<file path="src/rtl/aes_pkg.sv">
// rtl/aes_pkg.sv - shared AES widths, sequencer state type and s-box affine constant
package aes_pkg;

   localparam int BYTE_W      = 8;
   localparam int AES_STATE_W = 128;

   // S(0) of the forward s-box; handy as a known-answer value.
   localparam logic [7:0] SBOX_AFFINE_C = 8'h63;

   typedef enum logic [1:0] {
      IDLE = 2'd0,
      RUN  = 2'd1,
      DONE = 2'd2
   } seq_state_t;

endpackage

</file>
<file path="src/rtl/sub_bytes_sequencer.sv">
// rtl/sub_bytes_sequencer.sv - streams a state byte by byte through a shared s-box and reassembles it
module sub_bytes_sequencer
   import aes_pkg::*;
#(
   parameter int BYTES = 16
) (
   input  logic                    clock,
   input  logic                    reset,
   input  logic                    in_valid,
   output logic                    in_ready,
   input  logic [BYTE_W*BYTES-1:0] in_state,
   output logic                    out_valid,
   input  logic                    out_ready,
   output logic [BYTE_W*BYTES-1:0] out_state,
   output logic                    sbox_in_valid,
   input  logic                    sbox_in_ready,
   output logic [BYTE_W-1:0]       sbox_in_data,
   input  logic                    sbox_out_valid,
   output logic                    sbox_out_ready,
   input  logic [BYTE_W-1:0]       sbox_out_data
);

   localparam int CNT_W = $clog2(BYTES + 1);
   localparam int IDX_W = (BYTES > 1) ? $clog2(BYTES) : 1;
   localparam logic [CNT_W-1:0] CNT_MAX  = CNT_W'(BYTES);
   localparam logic [CNT_W-1:0] CNT_LAST = CNT_W'(BYTES - 1);
   localparam logic [CNT_W-1:0] CNT_ONE  = CNT_W'(1);

   seq_state_t state_q;
   logic       in_ready_q;

   logic [BYTES-1:0][BYTE_W-1:0] src_q, src_d;
   logic [BYTES-1:0][BYTE_W-1:0] res_q, res_d;
   logic [CNT_W-1:0]             issue_cnt_q, issue_cnt_d;
   logic [CNT_W-1:0]             ret_cnt_q, ret_cnt_d;

   logic issue_pending;
   logic in_fire;
   logic issue_fire;
   logic ret_fire;

   // Handshake qualifiers; the counters saturate at BYTES so they never wrap.
   assign issue_pending = (state_q == RUN) && (issue_cnt_q < CNT_MAX);
   assign in_fire       = in_valid && in_ready_q;
   assign issue_fire    = issue_pending && sbox_in_ready;
   assign ret_fire      = (state_q == RUN) && sbox_out_valid && (ret_cnt_q < CNT_MAX);

   // Every output is decoded from registers only, so no input reaches an output combinationally.
   assign in_ready       = in_ready_q;
   assign out_valid      = (state_q == DONE);
   assign out_state      = res_q;
   assign sbox_in_valid  = issue_pending;
   assign sbox_in_data   = issue_pending ? src_q[issue_cnt_q[IDX_W-1:0]] : '0;
   assign sbox_out_ready = (state_q == RUN);

   // Next-state for source/result registers and the two independent counters.
   always_comb begin
      src_d       = src_q;
      res_d       = res_q;
      issue_cnt_d = issue_cnt_q;
      ret_cnt_d   = ret_cnt_q;
      if (in_fire) begin
         src_d       = in_state;
         issue_cnt_d = '0;
         ret_cnt_d   = '0;
      end
      if (issue_fire) begin
         issue_cnt_d = issue_cnt_q + CNT_ONE;
      end
      if (ret_fire) begin
         res_d[ret_cnt_q[IDX_W-1:0]] = sbox_out_data;
         ret_cnt_d                   = ret_cnt_q + CNT_ONE;
      end
   end

   // Datapath registers; reset discards any partial result.
   always_ff @(posedge clock or negedge reset) begin
      if (!reset) begin
         src_q       <= '0;
         res_q       <= '0;
         issue_cnt_q <= '0;
         ret_cnt_q   <= '0;
      end else begin
         src_q       <= src_d;
         res_q       <= res_d;
         issue_cnt_q <= issue_cnt_d;
         ret_cnt_q   <= ret_cnt_d;
      end
   end

   // Control FSM with registered in_ready, held low through reset and raised on the first edge after it.
   always_ff @(posedge clock or negedge reset) begin
      if (!reset) begin
         state_q    <= IDLE;
         in_ready_q <= 1'b0;
      end else begin
         case (state_q)
            IDLE: begin
               if (in_fire) begin
                  state_q    <= RUN;
                  in_ready_q <= 1'b0;
               end else begin
                  in_ready_q <= 1'b1;
               end
            end
            RUN: begin
               if (ret_fire && (ret_cnt_q == CNT_LAST)) begin
                  state_q <= DONE;
               end
            end
            DONE: begin
               if (out_ready) begin
                  state_q    <= IDLE;
                  in_ready_q <= 1'b1;
               end
            end
            default: begin
               state_q    <= IDLE;
               in_ready_q <= 1'b0;
            end
         endcase
      end
   end

endmodule

</file>
<file path="config.mk">
export PLATFORM = asap7
export DESIGN_NAME = sub_bytes_sequencer
export DESIGN_NICKNAME = d
export VERILOG_FILES = /design/src/rtl/aes_pkg.sv /design/src/rtl/sub_bytes_sequencer.sv
export SDC_FILE = /design/constraint.sdc
export NUM_CORES = 1
export LEC_CHECK = 0
export BUFFER_PORTS_ARGS = -buffer_cell BUFx2_ASAP7_75t_R
export CELL_PAD_IN_SITES_DETAIL_PLACEMENT = 0
export CELL_PAD_IN_SITES_GLOBAL_PLACEMENT = 2
export CORE_MARGIN = 2
export CORE_UTILIZATION = 37
export CORNER = WC
export CTS_CLUSTER_DIAMETER = 40
export CTS_CLUSTER_SIZE = 12
export DETAILED_ROUTE_END_ITERATION = 10
export PLACE_DENSITY = 0.93
export SLEW_MARGIN = 0
export SYNTH_ARGS = -nofsm -noshare
export SYNTH_HDL_FRONTEND = slang
export SYNTH_SLANG_ARGS = --single-unit
</file>
<file path="constraint.sdc">
# times in ps, capacitances in fF
create_clock -name clock -period 530 [get_ports clock]
set_input_delay 26.5 -clock clock [delete_from_list [all_inputs] [get_ports clock]]
set_output_delay 26.5 -clock clock [all_outputs]
set_load 1 [all_outputs]
</file>
==> results of run 1 <==
## cell families after synthesis
| logic type | after synthesis | share of synthesized area |
|---|---|---|
| other | 1 | 0.000236 |
| AOI/OAI and AO/OA | 380 | 0.194 |
| buffers and inverters | 240 | 0.0756 |
| and+or+nand+nor | 369 | 0.179 |
| DFF | 269 | 0.550 |
## layout make-up
class	count	area (µm²)
Clock buffer	27	8.22
Multi-Input combinational cell	749	69.5
Tie cell	269	11.8
Timing Repair Buffer	868	64.7
Fill cell	2420	226
Tap cell	164	4.78
Inverter	142	6.30
Clock inverter	1	0.117
Sequential cell	269	102
## metrics by stage
stage	area, µm²	util	cells	total power [mW]
after floorplan	197	-	1527	1.49
final	267	0.541	2489	2.31
after CTS	256	0.519	2336	2.29
after global placement	218	0.441	1906	1.71
after global routing	267	0.541	2489	2.40
after detailed placement	218	0.441	1906	1.72
## worst max-delay path: stages (launching register included)
cell and delay, ps:
DFFASRHQNx1 91, BUFx6f 42, BUFx12f 31, OR2x2 34, OA211x2 52, AO21x1 36, AOI211x1 30, AO32x1 51
BUFx3 31
## state kept, by name, indices dropped and copies added (netlist names)
register,cells
ret_cnt_q,5
src_q,128
in_ready,1
issue_cnt_q,5
state_q,2
out_state,128
## what timing repair did
item,in CTS,in global routing
hold buffers,392,153
setup buffers,6,0
endpoints found under the hold margin,331,254
endpoints found under the setup margin,8,8
gates cloned,4,0
pin swaps,18,0
## layer usage
metal  vias up  wire, µm
M7           -         0
M6           0         0
M5           4       298
M4         240       615
M3        1098      2710
M2        8628      1980
M1        5891         -
## power by group through the flow
stage | Combinational [mW] | Clock (mW) | Sequential, mW
6_report | 0.987 | 0.436 | 0.889
5_1_grt | 1.04 | 0.458 | 0.901
4_1_cts | 0.967 | 0.441 | 0.887
3_5_place_dp | 0.825 | 0 | 0.892
3_3_place_gp | 0.818 | 0 | 0.894
2_1_floorplan | 0.631 | 0 | 0.862
## cell usage after synthesis (all sizes together) (7+ instances only)
| master | number | area share |
|---|---|---|
| AND4 | 13 | 0.0072 |
| AOI22 | 8 | 0.0063 |
| INV | 142 | 0.034 |
| AND2 | 60 | 0.029 |
| OA211 | 24 | 0.015 |
| BUF | 98 | 0.042 |
| DFFASRHQN | 269 | 0.55 |
| OR2 | 25 | 0.012 |
| AND3 | 9 | 0.0049 |
| AOI21 | 8 | 0.0050 |
| AO32 | 9 | 0.0057 |
| AO21 | 309 | 0.15 |
| NAND2 | 9 | 0.0043 |
| OA21 | 11 | 0.0061 |
| AOI211 | 7 | 0.0066 |
| NOR2 | 245 | 0.12 |
## how the worst max path moves through the flow
| stage | end | slack (ps) | from | cells after the start |
|---|---|---|---|---|
| 2_1_floorplan | out_state[101] | 110 | state_q[1] | 7 |
| 3_3_place_gp | sbox_in_data[2] | 62 | issue_cnt_q[0] | 6 |
| 3_5_place_dp | sbox_in_data[1] | 58 | issue_cnt_q[0] | 6 |
| 4_1_cts | sbox_in_data[1] | -40 | issue_cnt_q[0] | 8 |
| 5_1_grt | sbox_in_data[2] | -59 | issue_cnt_q[0] | 8 |
| 6_report | sbox_in_data[0] | -32 | issue_cnt_q[0] | 8 |
==> metrics, run 1 <==
Clock Tree Buf Depth=3; M3 usage in global routing=0.176; share of flip-flops with an asynchronous set or reset=1.00; WHS=4.57 ps; Routed WL=5.60 mm; required time worst endpoint=roughly 500 ps; final worst path period need=562 ps; kind of critical path=reg -> out; Max Fclk=between 1500 and 2000 MHz; crit path DAT=536 ps; M4 Resource Use GR=0.0304; cell-internal power=1.56 mW; initial drt markers=470; grt ovf=0; Pre-antenna DRT Iters=4; Hold Crit Start=in_state[77]; synth warn=1; Final WS setup=-32.0 ps; hold crit path type=in -> reg; r2r setup slk=65 ps; Syn Inst Count=between 1000 and 1500; Initial Utilization=0.375; reg2reg end=out_state[38]; Clock transition at path regs=19 ps; area grow syn2layout=44.3%; Hold Crit Depth=5; overall routing resource usage=0.0869; M2 Usage GRT=0.194; Die Wd=approximately 26 µm; vias in the first global route=14033; Distinct cells, synth=34; Final Cycle Share=1.06; post-route ant nets=0; endpoint class of the critical path=primary output; die area=696 µm²; largest net degree at the start of global routing=between 60 and 70; Via-to-Cell Ratio=around 6.4; clock share of power=0.188; setup tns final=-235 ps; Seq pwr share=0.385; failing checks=negative setup slack; Clock Skew=between 10 and 15 ps; RSZ-0062 raised after global routing=true; DRC=0; Worst Path Max Fanout=7; Die H=26.4 µm; Layout Nets=2467; final hold violations=0; Top Usage Layer GRT=M2; max-slew violation count=0; sw frac=0.326; TritonCTS sink count=269; commonest non-fill, non-tap cells in the layout=BUFx2 (841), AO21x1 (307), DFFASRHQNx1 (269), TIEHIx1 (269), NOR2x1 (244); CTS tree=done; cells on worst reg2reg path=5; post-synthesis sequential area ratio=0.550; Peak VDD IR=4.23 mV; most common cell after layout, fill and taps aside=BUFx2; DP HPWL=3.55 mm; max-cap viol count=0; H-tree depth=1; routed vias=15861; global-route wire length before repair=7.87 mm; CTS buffer count=26; layout cell share with drive strength beyond 1=0.440; Hold EP=src_q[77]; status=finished with violations; clock insertion delay at the later pin of the skew report=136 ps; FP Rows=82; Switch Pwr=754 µW; Worst-Margin Slew=215 ps; setup violators final=8; FF-to-FF Start=ret_cnt_q[2]; crit start category=flip-flop; Post-synth top flop=DFFASRHQNx1; clock root buffer=BUFx8; post-synthesis cell area=185 µm²; WL/cell=2.25 µm; # diodes=0; Mean Syn Cell Area=0.147 µm²; I/O Pins=between 200 and 300; slew margin rel.=0.328; total core area=between 400 and 500 µm²; Placer Congestion=~0.56; Yosys reg bits=between 200 and 300; Pwr Density=8650 nW/µm²; Port Buffers=281; leakage=2620 nW; Comb pwr share=0.427; Setup Slack @ Placement=58.0 ps
Note: power is estimated with default switching activity, not from simulation.
==> run 2, diff against run 1 <==
--- a/config.mk
+++ b/config.mk
@@ -11,6 +11,7 @@
 export CORE_MARGIN = 2
 export CORE_UTILIZATION = 37
 export CORNER = WC
+export CTS_BUF_LIST = BUFx16f_ASAP7_75t_R
 export CTS_CLUSTER_DIAMETER = 40
 export CTS_CLUSTER_SIZE = 12
 export DETAILED_ROUTE_END_ITERATION = 10
==> run 2 against run 1 <==
The flow still finishes with violations (negative setup slack). Core utilization shrank 3.4 points. Critical path depth stayed put. Sequential power barely moved. Cell count decreased by 9.4%. Via count down 7.5%. Register-to-register slack better by 9 ps. Clock skew fell by 4.1 ps. Power shrank 3.1%. First-iteration DRC count fell by 9.6%. Global-route usage fell by 0.13 points. Clock-buffer cell count did not move. Hold slack lost 1.4 ps. Critical endpoint is now sbox_in_data[7].
==> metrics, run 2 (same netlist as run 1, synthesis figures left out) <==
failing checks=negative setup slack (unchanged); clock insertion delay at the later pin of the skew report=104 ps (was 136 ps); Critical path origin=issue_cnt_q[0] (unchanged); Hold Crit Start=sbox_out_data[6] (was in_state[77]); Pwr Density=8940 nW/µm² (was 8650 nW/µm²); H-tree depth=1 (unchanged); cell-internal power=1.51 mW (was 1.56 mW); Crit-path slowest cell=DFFASRHQNx1 (unchanged); FF-to-FF Start=ret_cnt_q[2] (unchanged); overall routing resource usage=0.0856 (was 0.0869); final worst path period need=532 ps (was 562 ps); clock share of power=0.201 (was 0.188); sw frac=0.325 (was 0.326); Clock transition at path regs=16 ps (was 19 ps); crit-path cells=BUFx6f > BUFx12f > OR2x2 > OA211x2 > AO21x1 > AOI211x1 > AO32x1 > BUFx3 (unchanged); Final WS setup=-1.72 ps (was -32.0 ps); kind of critical path=reg -> out (unchanged); Pre-antenna DRT Iters=4 (unchanged); Clock Skew=10.2 ps (was 14.3 ps); final hold violations=0 (unchanged); Seq pwr share=0.397 (was 0.385); crit path DAT=505 ps (was 536 ps); max-cap viol count=0 (unchanged); Port Buffers=281 (unchanged); TritonCTS sink count=269 (unchanged); endpoint class of the critical path=primary output (unchanged); Routed WL=5.10 mm (was 5.60 mm); Layout Nets=2232 (was 2467); Placer Congestion=0.558 (unchanged); setup violators final=3 (was 8); required time worst endpoint=503 ps (about the same); CTS tree=done (unchanged); Die H=26.4 µm (unchanged); Hold Crit Depth=2 (was 5); Switch Pwr=729 µW (was 754 µW); Worst Path Max Fanout=7 (unchanged); Clock Tree Buf Depth=3 (unchanged); DRC=0 (unchanged); max-slew violation count=0 (unchanged); Via-to-Cell Ratio=6.51 (was 6.37); area grow syn2layout=35.3% (was 44.3%); Comb pwr share=0.403 (was 0.427); die area=696 µm² (unchanged); Total Power=2.24 mW (was 2.31 mW); vias in the first global route=13580 (was 14033); Max Fclk=1880 MHz (was 1780 MHz); Final Cycle Share=1.00 (was 1.06); sequential cell area=102 µm² (unchanged); clock root buffer=BUFx16f (was BUFx8); Die Wd=26.4 µm (unchanged); post-route ant nets=0 (unchanged); Setup Slack @ Placement=58.0 ps (unchanged); FP Rows=82 (unchanged); Peak VDD IR=4.25 mV (was 4.23 mV); multi-input logic area=69.5 µm² (unchanged); cells on worst reg2reg path=5 (unchanged); slew margin rel.=0.342 (was 0.328); hold crit path type=in -> reg (unchanged); crit start category=flip-flop (unchanged); grt ovf=0 (unchanged); commonest non-fill, non-tap cells in the layout=BUFx2 (606), AO21x1 (307), DFFASRHQNx1 (269), TIEHIx1 (269), NOR2x1 (244) (was BUFx2 (841), AO21x1 (307), DFFASRHQNx1 (269), TIEHIx1 (269), NOR2x1 (244)); # diodes=0 (unchanged); WL/cell=2.26 µm (was 2.25 µm); setup tns final=-3.77 ps (was -235 ps); DP HPWL=3.55 mm (unchanged); RSZ-0062 raised after global routing=true (unchanged); leakage=2390 nW (was 2620 nW); Worst-Margin Slew=211 ps (was 215 ps); # fillers=2481 (was 2420); CTS buffer count=26 (unchanged); routed vias=14666 (was 15861); Initial Utilization=0.375 (unchanged); slowest cell delay on critical path=90 ps (was 91 ps); layout cell share with drive strength beyond 1=0.378 (was 0.440); initial drt markers=425 (was 470); total core area=494 µm² (unchanged); most common cell after layout, fill and taps aside=BUFx2 (unchanged); largest net degree at the start of global routing=68 (unchanged); I/O Pins=282 (unchanged); status=finished with violations (unchanged); global-route wire length before repair=7.72 mm (was 7.87 mm)
==> run 2: cell count changes in the layout (fill, tap and decap cells not counted), sizes merged <==
cell  before  now
BUF      895  660
==> run 2: power by group through the flow <==
stage / registers [mW] / clock network (mW) / logic, mW
CTS: 0.888 / 0.455 / 0.906
detailed placement: 0.892 / 0 / 0.825
global route: 0.901 / 0.471 / 0.954
finish: 0.889 / 0.450 / 0.902
floorplan: 0.862 / 0 / 0.631
global placement: 0.894 / 0 / 0.818
==> run 2: path summary, 6_finish.rpt <==
kind / to / slack (ps)
max reg2reg: out_state[38] / 73
max in group asynchronous: src_q[50] / 437
min reg2reg: ret_cnt_q[4] / 87
min in group asynchronous: src_q[77] / 17
max: sbox_in_data[7] / -2
min: out_state[78] / 3
==> run 2: metrics by stage <==
step                hold slack [ps]  area [µm²]   util  cells
floorplan                     -1.75         197      -   1527
CTS                           0.102         251  0.508   2254
global placement               58.2         218  0.441   1906
global route                   1.04         251  0.508   2254
detailed placement             58.3         218  0.441   1906
finish                         3.19         251  0.508   2254
==> run 2: timing repair <==
action | in CTS | in global routing
setup endpoints to repair | 8 | 8
setup buffers | 6 | 0
endpoints found under the hold margin | 229 | 0
cloned | 4 | 0
hold buffers | 310 | 0
pin swaps | 18 | 0
==> run 2: area by class of cell <==
type	instances	area share
Tap cell	164	0.0191
Multi-Input combinational cell	749	0.277
Timing Repair Buffer	633	0.190
Sequential cell	269	0.407
Clock buffer	27	0.0345
Inverter	142	0.0251
Tie cell	269	0.0469
Clock inverter	1	0.000465
==> run 2: layer usage <==
metal  share of wire  routed length, µm  vias to the layer above  track usage
M1                 -                  -                     5421            -
M2              0.37               1880                     8115        0.193
M3              0.48               2440                      923        0.172
M4              0.10                516                      207       0.0278
M5             0.050                256                        0       0.0253
M6                 0                  0                        0            0
M7                 0                  0                        -            0
==> run 2: worst max-delay path: cells and delay by family (launching register included) <==
kind,cells,cell delay [ps]
simple gates,1,34
flops,1,90
buf+inv,3,104
compound gates,4,170
==> run 3, diff against run 2 <==
--- a/config.mk
+++ b/config.mk
@@ -9,13 +9,13 @@
 export CELL_PAD_IN_SITES_DETAIL_PLACEMENT = 0
 export CELL_PAD_IN_SITES_GLOBAL_PLACEMENT = 2
 export CORE_MARGIN = 2
-export CORE_UTILIZATION = 37
+export CORE_UTILIZATION = 34
 export CORNER = WC
 export CTS_BUF_LIST = BUFx16f_ASAP7_75t_R
 export CTS_CLUSTER_DIAMETER = 40
 export CTS_CLUSTER_SIZE = 12
 export DETAILED_ROUTE_END_ITERATION = 10
-export PLACE_DENSITY = 0.93
+export PLACE_DENSITY = 0.9
 export SLEW_MARGIN = 0
 export SYNTH_ARGS = -nofsm -noshare
 export SYNTH_HDL_FRONTEND = slang
==> constraint.sdc (replaced) <==
# times in ps, capacitances in fF
create_clock -name clock -period 430 [get_ports clock]
set_input_delay 21.5 -clock clock [delete_from_list [all_inputs] [get_ports clock]]
set_output_delay 21.5 -clock clock [all_outputs]
set_load 1 [all_outputs]
==> run 3 against run 2 <==
The run still ends with negative setup slack unresolved. Largest cell class unchanged. Flip-flop and latch count is the same. Register-to-register slack lost 54 ps. Die area grew 7.5%. Clock-buffer cell count is the same. Power grew 27%. Clock skew shrank 0.72 ps. Critical endpoint is now sbox_in_data[3]. Core utilization shrank 2.1 points.
==> metrics, run 3 (same netlist as run 1, synthesis figures left out) <==
clock root buffer=BUFx16f (unchanged); Clock transition at path regs=16 ps (about the same); reg2reg end=out_state[5] (was out_state[38]); cells on worst reg2reg path=5 (unchanged); Placer Congestion=0.570 (was 0.558); setup violators final=8 (was 3); hold crit path type=in -> reg (unchanged); multi-input logic area=69.4 µm² (was 69.5 µm²); Final WS setup=-114 ps (was -1.72 ps); grt ovf=0 (unchanged); crit start category=flip-flop (unchanged); dpl cells=1945 (was 1906); slew margin rel.=0.538 (was 0.342); # fillers=2705 (was 2481); Worst-Margin Slew=148 ps (was 211 ps); r2r setup slk=19 ps (was 73 ps); kind of critical path=reg -> out (unchanged); initial drt markers=438 (was 425); # diodes=0 (unchanged); die area=748 µm² (was 696 µm²); Pwr Density=11000 nW/µm² (was 8940 nW/µm²); Top Usage Layer GRT=M2 (unchanged); final hold violations=0 (unchanged); max-slew violation count=0 (unchanged); Routed WL=5.27 mm (was 5.10 mm); M4 Resource Use GR=0.0248 (was 0.0278); CTS tree=done (unchanged); Die H=27.3 µm (was 26.4 µm); M2 Usage GRT=0.191 (was 0.193); total core area=534 µm² (was 494 µm²); sequential cell area=102 µm² (unchanged); Util after Layout=0.486 (was 0.508); global-route wire length before repair=7.91 mm (was 7.72 mm); Peak VDD IR=3.37 mV (was 4.25 mV); WHS=6.11 ps (was 3.19 ps); H-tree depth=1 (unchanged); overall routing resource usage=0.0826 (was 0.0856); Hold EP=src_q[37] (was out_state[78]); Max Fclk=1840 MHz; Total Power=2.86 mW (was 2.24 mW); WL/cell=2.22 µm (was 2.26 µm); DP HPWL=3.71 mm (was 3.55 mm); clock insertion delay at the later pin of the skew report=104 ps (about the same); CTS buffer count=26 (unchanged); I/O Pins=282 (unchanged); final worst path period need=between 500 and 600 ps; Hold Crit Depth=4 (was 2); TritonCTS sink count=269 (unchanged); required time worst endpoint=409 ps (was 503 ps); Port Buffers=281 (unchanged); largest net degree at the start of global routing=64 (was 68); Via-to-Cell Ratio=6.44 (was 6.51); Hold Crit Start=in_state[37] (was sbox_out_data[6]); FF-to-FF Start=state_q[0] (was ret_cnt_q[2]); routed vias=15265 (was 14666); status=finished with violations (unchanged); failing checks=negative setup slack (unchanged); setup tns final=-832 ps (was -3.77 ps); layout cell share with drive strength beyond 1=0.408 (was 0.378); area grow syn2layout=40.2% (was 35.3%); max-cap viol count=0 (unchanged); DRC=0 (unchanged); post-route ant nets=0 (unchanged); Clock Skew=9.46 ps (was 10.2 ps); vias in the first global route=13998 (was 13580); Layout Nets=2342 (was 2232); commonest non-fill, non-tap cells in the layout=BUFx2 (694), AO21x1 (307), DFFASRHQNx1 (269), TIEHIx1 (269), NOR2x1 (245) (was BUFx2 (606), AO21x1 (307), DFFASRHQNx1 (269), TIEHIx1 (269), NOR2x1 (244)); M3 usage in global routing=0.166 (was 0.172); Clock Tree Buf Depth=3 (unchanged); Final Cycle Share=1.26; RSZ-0062 raised after global routing=true (unchanged); most common cell after layout, fill and taps aside=BUFx2 (unchanged); endpoint class of the critical path=primary output (unchanged); Cell Count, Final, Fillers Out=2370 (was 2254); Pre-antenna DRT Iters=5 (was 4); Initial Utilization=0.347 (was 0.375); Worst Path Max Fanout=8 (was 7); Die Wd=27.3 µm (was 26.4 µm); FP Rows=85 (was 82); crit path DAT=522 ps (was 505 ps); leakage=2550 nW (was 2390 nW)
==> run 3: cell types whose count changed in the layout (fill, tap and decap cells not counted), sizes merged <==
cell  previous run  this run
BUF            660       768
AND3             9        10
INV            143       144
==> run 3: area by class of cell <==
class	count	share of cell area
inverter	142	0.0246
clock buffer	27	0.0333
timing repair inverter	1	0.000337
tap	170	0.0191
sequential	269	0.393
timing repair buffer	741	0.217
clock inverter	1	0.000449
tie	269	0.0453
multi-input combinational	750	0.267
==> run 3: worst max-delay path by stage <==
stage                     slack, ps  cells past startpoint              end      startpoint
after floorplan                  10                      7   out_state[101]      state_q[1]
after detailed placement        -20                      8  sbox_in_data[5]  issue_cnt_q[0]
final                          -114                      8  sbox_in_data[3]  issue_cnt_q[0]
after global placement          -14                      8  sbox_in_data[4]  issue_cnt_q[0]
after CTS                      -117                      8  sbox_in_data[7]  issue_cnt_q[0]
after global routing           -126                      7  sbox_in_data[6]  issue_cnt_q[0]
==> run 3: timing repair <==
action	in CTS	in global routing
endpoints found under the setup margin	8	71
setup buffers	2	3
pin swaps	3	7
cloned	2	1
hold buffers	386	3
hold endpoints to repair	293	3
==> run 3: through the flow <==
step,cell area (µm²),setup slack (ps)
detailed placement,221,-19.6
global placement,221,-13.7
floorplan,197,10.3
CTS,259,-117
global route,260,-126
finish,260,-114
==> run 3: worst max-delay path, stage by stage, from the launching register on <==
cell and delay, ps:
DFFASRHQNx1 97, BUFx6f 45, BUFx3 34, OR2x2 34
OA211x2 54, AO21x1 36, AOI211x1 37, AO32x1 51
BUFx3 30
==> run 3: report_power, final <==
group	switching (mW)	internal, mW	total [mW]
sequential	0.186	0.910	1.10
combinational	0.517	0.683	1.20
clock	0.221	0.336	0.557
==> run 3: layer usage <==
layer,wire (µm),vias up
M3,2500,987
M5,253,0
M2,1960,8406
M4,557,229
M7,0,-
M1,-,5643
M6,0,0
